File: config.mk
export PLATFORM = ihp-sg13g2
export DESIGN_NAME = nn_host_port_flat
export DESIGN_NICKNAME = d
export VERILOG_FILES = /design/src/rtl/nn_host_port_if.sv /design/src/rtl/nn_host_port.sv /design/src/flat_wrapper.sv
export SDC_FILE = /design/constraint.sdc
export NUM_CORES = 1
export LEC_CHECK = 0
export BUFFER_PORTS_ARGS = -buffer_cell sg13g2_buf_2
export CAP_MARGIN = 15
export CORE_ASPECT_RATIO = 0.6
export CORE_MARGIN = 17
export CORE_UTILIZATION = 35
export DETAILED_ROUTE_END_ITERATION = 12
export PLACE_DENSITY = 0.59
export SYNTH_ARGS = -nofsm -noshare
export SYNTH_HDL_FRONTEND = slang
export SYNTH_SLANG_ARGS = --single-unit
File: constraint.sdc
create_clock -name clk -period 2.25 [get_ports clk]
set_input_delay 0.1125 -clock clk [delete_from_list [all_inputs] [get_ports clk]]
set_output_delay 0.1125 -clock clk [all_outputs]
set_load 0.05 [all_outputs]
File: src/rtl/nn_host_port_if.sv
// Host-port bundle: command stream, accelerator memory-mapped port, response
// stream and the perf counter. The master modport is the nn_host_port view;
// the slave modport is the view of the host transport plus accelerator.
interface nn_host_port_if #(
    parameter int unsigned MM_DEPTH = 16,
    parameter int unsigned MM_SIZE  = 32,
    parameter int unsigned Q_SIZE   = 16,
    parameter int unsigned LEN_W    = 8
);
    logic                cmd_valid;
    logic                cmd_ready;
    logic                cmd_op;
    logic [MM_DEPTH-1:0] cmd_addr;
    logic [MM_SIZE-1:0]  cmd_data;
    logic [LEN_W-1:0]    cmd_len;
    logic                nn_write_enable;
    logic                nn_busy;
    logic [MM_DEPTH-1:0] nn_write_addr;
    logic [MM_SIZE-1:0]  nn_write_data;
    logic [MM_DEPTH-1:0] nn_read_addr;
    logic [Q_SIZE-1:0]   nn_read_data;
    logic                rsp_valid;
    logic                rsp_ready;
    logic [Q_SIZE-1:0]   rsp_data;
    logic                rsp_last;
    logic [31:0]         perf_stall_cnt;

    modport master (
        input  cmd_valid, cmd_op, cmd_addr, cmd_data, cmd_len,
        input  nn_busy, nn_read_data, rsp_ready,
        output cmd_ready, nn_write_enable, nn_write_addr, nn_write_data,
        output nn_read_addr, rsp_valid, rsp_data, rsp_last, perf_stall_cnt
    );

    modport slave (
        output cmd_valid, cmd_op, cmd_addr, cmd_data, cmd_len,
        output nn_busy, nn_read_data, rsp_ready,
        input  cmd_ready, nn_write_enable, nn_write_addr, nn_write_data,
        input  nn_read_addr, rsp_valid, rsp_data, rsp_last, perf_stall_cnt
    );
endinterface

File: src/rtl/nn_host_port.sv
// nn_host_port: host-side initiator for the accelerator memory-mapped port.
// Single-word WRITE commands are paced by nn_busy; READ bursts issue one
// address per cycle under a response-FIFO credit and return data as a
// valid/ready stream with rsp_last on the final word.
// Optional feature macro: NN_HOST_PERF_EN (busy-stall counter on perf_stall_cnt).
module nn_host_port #(
    parameter int unsigned MM_DEPTH  = 16,
    parameter int unsigned MM_SIZE   = 32,
    parameter int unsigned Q_SIZE    = 16,
    parameter int unsigned LEN_W     = 8,
    parameter int unsigned RD_LAT    = 1,
    parameter int unsigned RSP_DEPTH = 4
) (
    input  logic           clk,
    input  logic           reset,
    nn_host_port_if.master bus
);
    localparam int unsigned PTR_W = (RSP_DEPTH > 1) ? $clog2(RSP_DEPTH) : 1;
    localparam int unsigned CNT_W = $clog2(RSP_DEPTH + 1);

    typedef enum logic [1:0] {ST_IDLE, ST_WRITE, ST_READ, ST_DRAIN} state_t;

    state_t              r_state;
    state_t              w_next;
    logic [MM_DEPTH-1:0] r_wr_addr;
    logic [MM_SIZE-1:0]  r_wr_data;
    logic [MM_DEPTH-1:0] r_rd_addr;
    logic [LEN_W:0]      r_remaining;
    logic [RD_LAT-1:0]   r_if_v;
    logic [RD_LAT-1:0]   r_if_last;
    logic [Q_SIZE-1:0]   r_fifo_data [RSP_DEPTH];
    logic                r_fifo_last [RSP_DEPTH];
    logic [PTR_W-1:0]    r_wptr;
    logic [PTR_W-1:0]    r_rptr;
    logic [CNT_W-1:0]    r_count;

    logic                w_accept;
    logic                w_issue;
    logic                w_credit;
    logic                w_last_issue;
    logic                w_push;
    logic                w_pop;
    logic                w_rsp_valid;
    logic [31:0]         w_inflight;

    assign w_accept     = bus.cmd_valid & bus.cmd_ready;
    assign w_last_issue = (r_remaining == (LEN_W+1)'(1));
    assign w_push       = r_if_v[RD_LAT-1];
    assign w_rsp_valid  = (r_count != '0);
    assign w_pop        = w_rsp_valid & bus.rsp_ready;

    // Credit counts reads still in the latency pipe against free FIFO slots.
    always_comb begin
        w_inflight = '0;
        for (int unsigned i = 0; i < RD_LAT; i++) begin
            w_inflight = w_inflight + 32'(r_if_v[i]);
        end
        w_credit = (32'(r_count) + w_inflight) < 32'(RSP_DEPTH);
    end

    // State register.
    always_ff @(posedge clk) begin
        if (reset) r_state <= ST_IDLE;
        else       r_state <= w_next;
    end

    // Next-state logic; DRAIN exits on the cycle the last word is popped so
    // the FIFO-empty cycle is already IDLE and can accept a command.
    always_comb begin
        w_next = r_state;
        case (r_state)
            ST_IDLE:  if (w_accept) w_next = bus.cmd_op ? ST_READ : ST_WRITE;
            ST_WRITE: if (!bus.nn_busy) w_next = ST_IDLE;
            ST_READ:  if (w_issue && w_last_issue) w_next = ST_DRAIN;
            ST_DRAIN: if (w_inflight == '0 &&
                          (r_count == '0 || (r_count == CNT_W'(1) && w_pop)))
                          w_next = ST_IDLE;
            default:  w_next = ST_IDLE;
        endcase
    end

    // Output decode; write enable follows the current-cycle nn_busy.
    always_comb begin
        bus.cmd_ready       = 1'b0;
        bus.nn_write_enable = 1'b0;
        w_issue             = 1'b0;
        case (r_state)
            ST_IDLE:  bus.cmd_ready       = !reset;
            ST_WRITE: bus.nn_write_enable = !reset && !bus.nn_busy;
            ST_READ:  w_issue             = !reset && w_credit;
            default:  ;
        endcase
    end

    // Command latching, read address/remaining counters, in-flight tags.
    always_ff @(posedge clk) begin
        if (reset) begin
            r_wr_addr   <= '0;
            r_wr_data   <= '0;
            r_rd_addr   <= '0;
            r_remaining <= '0;
            r_if_v      <= '0;
            r_if_last   <= '0;
        end else begin
            if (w_accept) begin
                if (bus.cmd_op) begin
                    r_rd_addr   <= bus.cmd_addr;
                    r_remaining <= {1'b0, bus.cmd_len} + (LEN_W+1)'(1);
                end else begin
                    r_wr_addr <= bus.cmd_addr;
                    r_wr_data <= bus.cmd_data;
                end
            end else if (w_issue) begin
                r_rd_addr   <= r_rd_addr + MM_DEPTH'(1);
                r_remaining <= r_remaining - (LEN_W+1)'(1);
            end
            r_if_v[0]    <= w_issue;
            r_if_last[0] <= w_issue && w_last_issue;
            for (int unsigned i = 1; i < RD_LAT; i++) begin
                r_if_v[i]    <= r_if_v[i-1];
                r_if_last[i] <= r_if_last[i-1];
            end
        end
    end

    // Response FIFO storage; contents are discarded by clearing the count.
    always_ff @(posedge clk) begin
        if (w_push) begin
            r_fifo_data[r_wptr] <= bus.nn_read_data;
            r_fifo_last[r_wptr] <= r_if_last[RD_LAT-1];
        end
    end

    // Response FIFO pointers and occupancy.
    always_ff @(posedge clk) begin
        if (reset) begin
            r_wptr  <= '0;
            r_rptr  <= '0;
            r_count <= '0;
        end else begin
            if (w_push) r_wptr <= (r_wptr == PTR_W'(RSP_DEPTH-1)) ? '0 : r_wptr + PTR_W'(1);
            if (w_pop)  r_rptr <= (r_rptr == PTR_W'(RSP_DEPTH-1)) ? '0 : r_rptr + PTR_W'(1);
            if (w_push && !w_pop)      r_count <= r_count + CNT_W'(1);
            else if (!w_push && w_pop) r_count <= r_count - CNT_W'(1);
        end
    end

    assign bus.nn_write_addr = r_wr_addr;
    assign bus.nn_write_data = r_wr_data;
    assign bus.nn_read_addr  = r_rd_addr;
    assign bus.rsp_valid     = w_rsp_valid;
    assign bus.rsp_data      = r_fifo_data[r_rptr];
    assign bus.rsp_last      = w_rsp_valid & r_fifo_last[r_rptr];

`ifdef NN_HOST_PERF_EN
    logic [31:0] r_stall_cnt;

    // Saturating count of WRITE cycles stalled by nn_busy.
    always_ff @(posedge clk) begin
        if (reset) r_stall_cnt <= '0;
        else if (r_state == ST_WRITE && bus.nn_busy && r_stall_cnt != '1)
            r_stall_cnt <= r_stall_cnt + 32'd1;
    end

    assign bus.perf_stall_cnt = r_stall_cnt;
`else
    assign bus.perf_stall_cnt = '0;
`endif
endmodule
File: src/flat_wrapper.sv
// flat-port wrapper written by rule: the top's interface ports become plain ports
module nn_host_port_flat 
#(
    parameter int unsigned MM_DEPTH  = 16,
    parameter int unsigned MM_SIZE   = 32,
    parameter int unsigned Q_SIZE    = 16,
    parameter int unsigned LEN_W     = 8,
    parameter int unsigned RD_LAT    = 1,
    parameter int unsigned RSP_DEPTH = 4
)
  (clk, reset, bus_cmd_valid, bus_cmd_op, bus_cmd_addr, bus_cmd_data, bus_cmd_len, bus_nn_busy, bus_nn_read_data, bus_rsp_ready, bus_cmd_ready, bus_nn_write_enable, bus_nn_write_addr, bus_nn_write_data, bus_nn_read_addr, bus_rsp_valid, bus_rsp_data, bus_rsp_last, bus_perf_stall_cnt);
  nn_host_port_if #(.MM_DEPTH(MM_DEPTH), .MM_SIZE(MM_SIZE), .Q_SIZE(Q_SIZE), .LEN_W(LEN_W)) bus_i ();
  input  logic clk;
  input  logic reset;
  input wire logic [$bits(bus_i.cmd_valid)-1:0] bus_cmd_valid;
  input wire logic [$bits(bus_i.cmd_op)-1:0] bus_cmd_op;
  input wire logic [$bits(bus_i.cmd_addr)-1:0] bus_cmd_addr;
  input wire logic [$bits(bus_i.cmd_data)-1:0] bus_cmd_data;
  input wire logic [$bits(bus_i.cmd_len)-1:0] bus_cmd_len;
  input wire logic [$bits(bus_i.nn_busy)-1:0] bus_nn_busy;
  input wire logic [$bits(bus_i.nn_read_data)-1:0] bus_nn_read_data;
  input wire logic [$bits(bus_i.rsp_ready)-1:0] bus_rsp_ready;
  output wire logic [$bits(bus_i.cmd_ready)-1:0] bus_cmd_ready;
  output wire logic [$bits(bus_i.nn_write_enable)-1:0] bus_nn_write_enable;
  output wire logic [$bits(bus_i.nn_write_addr)-1:0] bus_nn_write_addr;
  output wire logic [$bits(bus_i.nn_write_data)-1:0] bus_nn_write_data;
  output wire logic [$bits(bus_i.nn_read_addr)-1:0] bus_nn_read_addr;
  output wire logic [$bits(bus_i.rsp_valid)-1:0] bus_rsp_valid;
  output wire logic [$bits(bus_i.rsp_data)-1:0] bus_rsp_data;
  output wire logic [$bits(bus_i.rsp_last)-1:0] bus_rsp_last;
  output wire logic [$bits(bus_i.perf_stall_cnt)-1:0] bus_perf_stall_cnt;
  assign bus_i.cmd_valid = bus_cmd_valid;
  assign bus_i.cmd_op = bus_cmd_op;
  assign bus_i.cmd_addr = bus_cmd_addr;
  assign bus_i.cmd_data = bus_cmd_data;
  assign bus_i.cmd_len = bus_cmd_len;
  assign bus_i.nn_busy = bus_nn_busy;
  assign bus_i.nn_read_data = bus_nn_read_data;
  assign bus_i.rsp_ready = bus_rsp_ready;
  assign bus_cmd_ready = bus_i.cmd_ready;
  assign bus_nn_write_enable = bus_i.nn_write_enable;
  assign bus_nn_write_addr = bus_i.nn_write_addr;
  assign bus_nn_write_data = bus_i.nn_write_data;
  assign bus_nn_read_addr = bus_i.nn_read_addr;
  assign bus_rsp_valid = bus_i.rsp_valid;
  assign bus_rsp_data = bus_i.rsp_data;
  assign bus_rsp_last = bus_i.rsp_last;
  assign bus_perf_stall_cnt = bus_i.perf_stall_cnt;
  nn_host_port #(.MM_DEPTH(MM_DEPTH), .MM_SIZE(MM_SIZE), .Q_SIZE(Q_SIZE), .LEN_W(LEN_W), .RD_LAT(RD_LAT), .RSP_DEPTH(RSP_DEPTH)) u_core (.clk(clk), .reset(reset), .bus(bus_i));
endmodule
**Word-level counts from Yosys, hierarchy flattened**

Memories as Yosys holds them, arrays and structs flattened. A register that Yosys moved wholly into a read port is not among the register bits.
Cells that the tools add are included.

- Flip-flop bits (word level): 84
- Bits in writable memories: 68
- Input bits: 78
- Output and inout port bits: 116
- Word-level logic and storage cells: 83
- Memories: 2

Memory list:

| memory | depth | bits a word | read ports | clocked after Yosys merged registers in | wr ports | RTL line | RTL |
|---|---|---|---|---|---|---|---|
| u_core.r_fifo_data | 4 | 16 | 1 | 1 | 1 | nn_host_port.sv:31 | `logic [Q_SIZE-1:0] r_fifo_data [RSP_DEPTH];` |
| u_core.r_fifo_last | 4 | 1 | 1 | 1 | 1 | nn_host_port.sv:32 | `logic r_fifo_last [RSP_DEPTH];` |

- $add $sub $neg: 8
- Order comparisons: 1
- Equality and inequality tests: 12
- Mux-type cells: 25
- Bitwise operators: 4
- Reduce and logical (&&, ||, !) cells: 21

Operators by type and width:

| operator | count |
|---|---|
| $mux 16 | 3 |
| $logic_not 32->1 | 1 |
| $lt 32x3->1 const B | 1 |
| $mux 9 | 3 |
| $mux 2 | 11 |
| $add 16x1->16 const B | 1 |
| $add 8x1->9 const B | 1 |
| $eq 9x1->1 const B | 1 |
| $sub 9x1->9 const B | 1 |
| $eq 2x2->1 const B | 4 |
| $pmux 2 s4 | 1 |
| $logic_and 1x1->1 | 7 |
| $mux 3 | 2 |
| $ne 2x1->1 const B | 3 |
| $mux 1 | 5 |
| $add 2x1->2 const B | 2 |
| $add 3x1->4 | 1 |
| $logic_not 1->1 | 4 |
| $ne 2x2->1 const B | 2 |
| $reduce_and 2->1 | 2 |
| $reduce_and 4->1 | 1 |
| $reduce_bool 2->1 | 2 |
| $add 3x1->3 const B | 1 |
| $and 1x1->1 | 3 |
| 8 further kinds | 8 |

**Logic depth before layout (Yosys ltp)**

Gate-level depths: netlist of run 1.

- Word-level depth: 7
- Gate-level depth with buffers: 9
- Gate-level depth less buffers: 6

**Worst setup path before layout of run 1**

No wires, ideal clock.

- Kind: reg2reg
- Start point: register u_core.r_state[1]
- End point: register u_core.r_wr_addr[0] (netlist: u_core.bus.nn_write_addr[0])
- Library setup time: 126 ps
- Data arrival time: 1,281 ps
- Required time: 2,124 ps
- Setup slack: 843 ps
- Stages on the path, launching flop included: 10
- Path buffers: 4
- Period minus slack after synthesis: 1,407 ps
- Cell sequence: dfrbpq_1 > buf_8 > nor3_2 > and2_1 > buf_8 > nand2_2 > buf_8 > buf_8 > nand2_2 > a21oi_1

- Cells in the longest elaborated chain, start to end: 4

RTL lines:

| item | RTL line | RTL |
|---|---|---|
| start: declaration | nn_host_port.sv:23 | `state_t r_state;` |
| start signal: assignment | nn_host_port.sv:64 | `else r_state <= w_next;` |
| $logic_not 2->1 | nn_host_port.sv:87 | `case (r_state)` |
| $mux 1 | nn_host_port.sv:87 |  |
| via bus_cmd_ready | flat_wrapper.sv:23 | `output wire logic [$bits(bus_i.cmd_ready)-1:0] bus_cmd_ready;` |
| $and 1x1->1 | nn_host_port.sv:46 | `assign w_accept = bus.cmd_valid & bus.cmd_ready;` |
| $reduce_and 2->1 (no source line) | n/a |  |
| end signal: assignment | nn_host_port.sv:110 | `r_wr_addr <= bus.cmd_addr;` |
| end: declaration | nn_host_port.sv:25 | `logic [MM_DEPTH-1:0] r_wr_addr;` |

The timed path passes the listed nets, and every way through them passes these cells.
A chain may end at the register's enable or synchronous reset.

**Worst setup path after layout of run 1**

- Start point: register u_core.r_state[1]
- End point: register u_core.r_wr_data[5] (netlist: u_core.bus.nn_write_data[5])

- Cells in the longest elaborated chain, start to end: 4

RTL lines:

| item | RTL line | RTL |
|---|---|---|
| $logic_not 2->1 | nn_host_port.sv:87 |  |
| $mux 1 | nn_host_port.sv:87 |  |
| $and 1x1->1 | nn_host_port.sv:46 |  |
| $reduce_and 2->1 (no source line) | n/a |  |
| end signal: assignment | nn_host_port.sv:111 | `r_wr_data <= bus.cmd_data;` |
| end: declaration | nn_host_port.sv:26 | `logic [MM_SIZE-1:0] r_wr_data;` |

No other way between the ends.

==> reports/metrics.yaml, run 1 <==
grt_max_degree: 17
n_antenna_cell: 0
wl_per_cell_um: 25.9
die_area_um2: 54700
gr-total-overflow: 0
worst_pin_slew_ns: 0.476
grt_setup_unrepaired: "false"
netlist_instances: 715
num_io_pins: 194
r2r_start: "u_core.r_state[1]"
nets: 1223
root_buffer: "buf_8"
post_dp_cell_area_um2: 16200
tapCellCount: 0
hold_buffers: 64
reg2reg_to: "u_core.bus.nn_write_data[5]"
period_minus_slack_ns: 1.72
powerDensity_nw_per_um2: 431
whs_path_depth: 4
design_area_um2: 18800
die_y_um: 188
initial_utilization_pct: 35.7
clk_latency_ns: 0.37
p_leak_nw: 1380
postRouteAntennaNets: 0
min_to: "u_core.r_remaining[0]"
grt_pass1_vias: 6560
final-hold-violation-count: 0
die_w_um: 291
synthToLayoutAreaGrowth_pct: 35.6
grt_pass1_wl_mm: 45.4
cp-start-kind: "flop"
vias: 5972
synthDistinctLibCells: 35
synth-seq-cells: 154
maxCapViolations: 0
avgSynthCellArea_um2: 19.4
cts_tree: "done"
critPathCaptureType: "flop"
ir_drop_v: 0.00479
yosysWarnings: 1
fin_crit_sh_pct: 76.4
tns_ns: 0
ys.flop_type: "dfrbpq_1"
drc: 0
first_pass_iters: 4
cts_resized: 0
fmax_mhz: 581
finalClockSkew_ns: 0.0106
clock_path_buffers: 3
power.total_w: 0.00809
rr_worst_depth: 7
drt_iter0_drc: 198
worst_ep_required_time_ns: 2.48
setup_viol: 0
drive_gt1_share_pct: 20.8
h-tree-depth: 5
hp-class: "primary input to flop"
hold_slack_ns: 0.0329
slew_viol_final: 0
path_class: "flop to flop"
worst_ep_arrival_time_ns: 1.95
portBuffers: 161
clk_pin_slew_ns: 0.03
gp_congestion: 0.493
wl_mm: 29.7
syn_area_um2: 13800
min_from: "bus_cmd_len[0]"
avgViaCountPerCell: 5.20
dp_hpwl_mm: 22.8
core.rowCount: 40
cts_buffers: 49
clock-sinks: 154
fanout_violations: 1
relSlewSlack_pct: 81.0
synth-seq-area-share_pct: 54.5
rrSetupSlack_ns: 0.53
cp_max_fo: 8
fp.coreArea_um2: 38800
cts_setup_buffers: 0
status: "finished, violations left"
antenna_found_initial: 0
violations: "fanout limit"
grt_use_total_pct: 7.12
==> kinds of logic (layout without fill, tap and decap cells) <==
group	Yosys count	in the layout	share of synthesized area, %
AND/OR/NAND/NOR	243	243	15.2
AO/OA/AOI/OAI	122	122	8.49
other	2	186	0.105
flip-flops	154	154	54.5
multiplexers	87	87	13.9
buffers and inverters	96	346	6.63
XOR/XNOR	11	11	1.15
==> metal layers <==
metal	share of wire [%]	wire [um]	up-vias	global-route usage (%)
Metal2	54	16100	2675	16.8
Metal1	-	-	3252	-
Metal4	0.63	187	0	0
Metal5	0	0	-	0
Metal3	45	13400	45	12.1
==> cell usage in the layout (no fill, tap or decap), types with 6 or more instances in the layout <==
cell type      Yosys  layout
nor3_1            13      13
nand3_1           14      14
nand4_1            8       8
nand2_1           97      97
nand3b_1           6       6
buf_1             53      53
nor2_1            37      37
buf_2             12     162
buf_16             0      16
a21o_1             9       9
mux2_1            70      70
xor2_1             7       7
tiehi              1     154
a21oi_1           77      77
dlygate4sd3_1      0      64
nor4_1             6       6
mux4_1            17      17
buf_8              9      33
o21ai_1           26      26
and2_1            11      11
dfrbpq_1         154     154
inv_1             11      17
nand2b_1           9       9
tielo              1      32
nand2_2           23      23
==> layout make-up <==
type	instances	area, um^2
Inverter	12	67.1
Tie cell	186	1350
Fill cell	2189	20000
Multi-Input combinational cell	463	5360
Clock inverter	6	32.7
Clock buffer	49	1500
Sequential cell	154	7540
Timing Repair Buffer	279	2900
==> per-stage QoR <==
stage	utilization, %	worst slack (ns)	cells
global placement	41.7	0.589	1030
finish	48.4	0.530	1149
detailed placement	41.7	0.542	1030
floorplan	-	0.843	899
CTS	48.4	0.540	1149
global route	48.4	0.353	1149
==> cell usage after synthesis (all sizes together), types with 2 or more instances <==
| cell | count | area share [%] |
|---|---|---|
| a21o | 9 | 0.83 |
| a21oi | 77 | 5.0 |
| a221oi | 5 | 0.52 |
| a22oi | 5 | 0.39 |
| and2 | 11 | 0.72 |
| and3 | 4 | 0.37 |
| and4 | 4 | 0.42 |
| buf | 84 | 6.1 |
| dfrbpq | 154 | 55 |
| inv | 12 | 0.49 |
| mux2 | 70 | 9.2 |
| mux4 | 17 | 4.7 |
| nand2 | 120 | 6.9 |
| nand2b | 9 | 0.59 |
| nand3 | 14 | 0.92 |
| nand3b | 6 | 0.55 |
| nand4 | 8 | 0.63 |
| nor2 | 39 | 2.1 |
| nor2b | 4 | 0.26 |
| nor3 | 15 | 1.1 |
| nor4 | 6 | 0.47 |
| o21ai | 26 | 1.7 |
| or2 | 2 | 0.13 |
| xnor2 | 4 | 0.42 |
| xor2 | 7 | 0.73 |
==> registers in the layout, summed over array words and instances (netlist names), named ones only <==
register	cells
u_core.bus.nn_write_data	32
u_core.r_if_v	1
u_core.bus.nn_write_addr	16
u_core.r_fifo_data	64
u_core.r_wptr	2
u_core.r_rptr	2
u_core.r_fifo_last	4
u_core.r_count	3
u_core.bus.nn_read_addr	16
u_core.r_if_last	1
u_core.r_remaining	9
u_core.r_state	2
==> critical path, stage by stage (launching register included) <==
cell	delay, ns
dfrbpq_1	0.23
nor3_2	0.28
nand2_2	0.23
nor2_2	0.25
buf_1	0.21
buf_1	0.20
nand2_1	0.10
a21oi_1	0.08
==> power by group <==
part	internal, W	switching, W	total, W
logic	0.000407	0.000556	0.000964
registers	0.00398	0.0000917	0.00408
clock network	0.00211	0.000939	0.00305
total	0.00651	0.00159	0.00809
==> worst max path at each step <==
stage                            from  slack (ns)                      endpoint
global placement    u_core.r_count[1]        0.59    u_core.bus.nn_read_addr[3]
CTS                 u_core.r_state[1]        0.54  u_core.bus.nn_write_data[10]
detailed placement  u_core.r_state[1]        0.54  u_core.bus.nn_write_data[10]
global route        u_core.r_state[1]        0.35   u_core.bus.nn_write_data[5]
finish              u_core.r_state[1]        0.53   u_core.bus.nn_write_data[5]
floorplan           u_core.r_state[1]        0.84   u_core.bus.nn_write_addr[0]
Note: power is estimated with default switching activity, not from simulation.
==> inputs of run 2 (changes only) <==
- clock period: 2.25 -> 1.6 ns (I/O delays scaled with it)
==> reports/metrics.yaml, run 2 (synthesized netlist as in run 1, its figures left out) <==
status: "finished, violations left"
violations: "fanout limit"
clk_latency_ns: 0.37
initial_utilization_pct: 35.7
final-hold-violation-count: 0
synthToLayoutAreaGrowth_pct: 36.6
worst_pin_slew_ns: 0.416
tns_ns: 0
critPathCaptureType: "flop"
cp_max_fo: 8
p_int_w: 0.00916
h-tree-depth: 5
wl_per_cell_um: 26.4
final_common_cell: "buf_2"
drt_iter0_drc: 226
antenna_found_initial: 0
period_minus_slack_ns: 1.44
grt_pass1_wl_mm: 46.2
gr-total-overflow: 0
root_buffer: "buf_8"
relSlewSlack_pct: 83.4
fp.coreArea_um2: 38800
gp_congestion: 0.498
hold_slack_ns: 0.0213
design_area_um2: 18900
setup_viol: 0
dp_hpwl_mm: 23.3
powerDensity_nw_per_um2: 605
maxCapViolations: 0
nets: 1232
path_class: "flop to flop"
clock_path_buffers: 3
die_area_um2: 54700
top_register: "u_core.r_fifo_data"
grt_use_total_pct: 7.25
clock-sinks: 154
worst_ep_required_time_ns: 1.83
cts_buffers: 49
drc: 0
num-fill-cells: 2227
final_cell_mix: "buf_2 (165), tiehi (154), dfrbpq_1 (153), nand2_1 (97), a21oi_1 (77)"
die_w_um: 291
largest_register_ffs: 64
sequentialPowerShare_pct: 50.2
power_frac_comb_pct: 12.0
die_y_um: 188
switching_share_pct: 19.8
first_pass_iters: 4
num_io_pins: 194
clk_pin_slew_ns: 0.03
grt_setup_unrepaired: "false"
hp-class: "primary input to flop"
portBuffers: 161
postRouteAntennaNets: 0
n_antenna_cell: 0
cp-start-kind: "flop"
fanout_violations: 1
vias: 6077
finalClockSkew_ns: 0.00623
fmax_mhz: 693
core.rowCount: 40
tapCellCount: 0
drive_gt1_share_pct: 21.2
post-route-util_pct: 48.8
avgViaCountPerCell: 5.25
worst_ep_arrival_time_ns: 1.67
grt_max_degree: 17
wl_mm: 30.5
cts_tree: "done"
grt_pass1_vias: 6630
fin_crit_sh_pct: 90.2
ir_drop_v: 0.0127
slew_viol_final: 0
p_clk_share_pct: 37.8
post_dp_cell_area_um2: 16300
p_leak_nw: 1370
switchingPower_w: 0.00226
run 2: cell count changes in the layout (fill, tap and decap cells not counted), sizes merged:
cell         delta
buf             +7
dlygate4sd3     +2
run 2: critical path, stage by stage, from the launching register on:
cell      delay (ns)
dfrbpq_1        0.24
nor3_2          0.17
nand2_2         0.17
nor2_2          0.12
buf_1           0.19
buf_1           0.20
nand2_1         0.11
a21oi_1         0.11
run 2: timing repair:
item | in CTS | in global routing
gates resized for setup | 0 | 1
setup buffers | 0 | 0
hold buffers | 66 | 0
hold endpoints to repair | 126 | 0
endpoints found under the setup margin | 0 | 3
run 2: routing by layer:
layer,track usage [%],up-vias,wire length (um)
Metal1,-,3270,-
Metal2,16.7,2752,16100
Metal3,12.7,55,14200
Metal4,0,0,240
Metal5,0,-,0
run 2: final timing paths:
| kind | depth (start not counted) | from | slack (ns) | to |
|---|---|---|---|---|
| max | 7 | u_core.r_state[1] | 0.16 | u_core.bus.nn_write_data[8] |
| min | 4 | bus_rsp_ready | 0.02 | u_core.r_count[0] |
| max reg2reg | 7 | u_core.r_state[1] | 0.16 | u_core.bus.nn_write_data[8] |
| min reg2reg | 2 | u_core.bus.nn_write_data[1] | 0.29 | u_core.bus.nn_write_data[1] |
run 2: power by group through the flow:
stage	sequential, W	combinational (W)	clock [W]
CTS	0.00573	0.00138	0.00438
global placement	0.00577	0.00127	0
floorplan	0.00580	0.000896	0
finish	0.00573	0.00137	0.00432
global route	0.00575	0.00147	0.00457
detailed placement	0.00577	0.00127	0
run 2: layout make-up:
| class | instances | area [um^2] | share of cell area, % |
|---|---|---|---|
| Clock inverter | 6 | 32.7 | 0.173 |
| Multi-Input combinational cell | 463 | 5360 | 28.4 |
| Timing Repair Buffer | 288 | 3040 | 16.1 |
| Clock buffer | 49 | 1500 | 7.96 |
| Inverter | 12 | 67.1 | 0.355 |
| Tie cell | 186 | 1350 | 7.14 |
| Sequential cell | 154 | 7550 | 39.9 |
run 2: stage by stage:
step	instances	setup WS, ns	power [W]
finish	1158	0.157	0.0114
global route	1158	0.0101	0.0118
CTS	1158	0.0139	0.0115
detailed placement	1037	0.214	0.00704
global placement	1037	0.226	0.00704
floorplan	899	0.193	0.00670
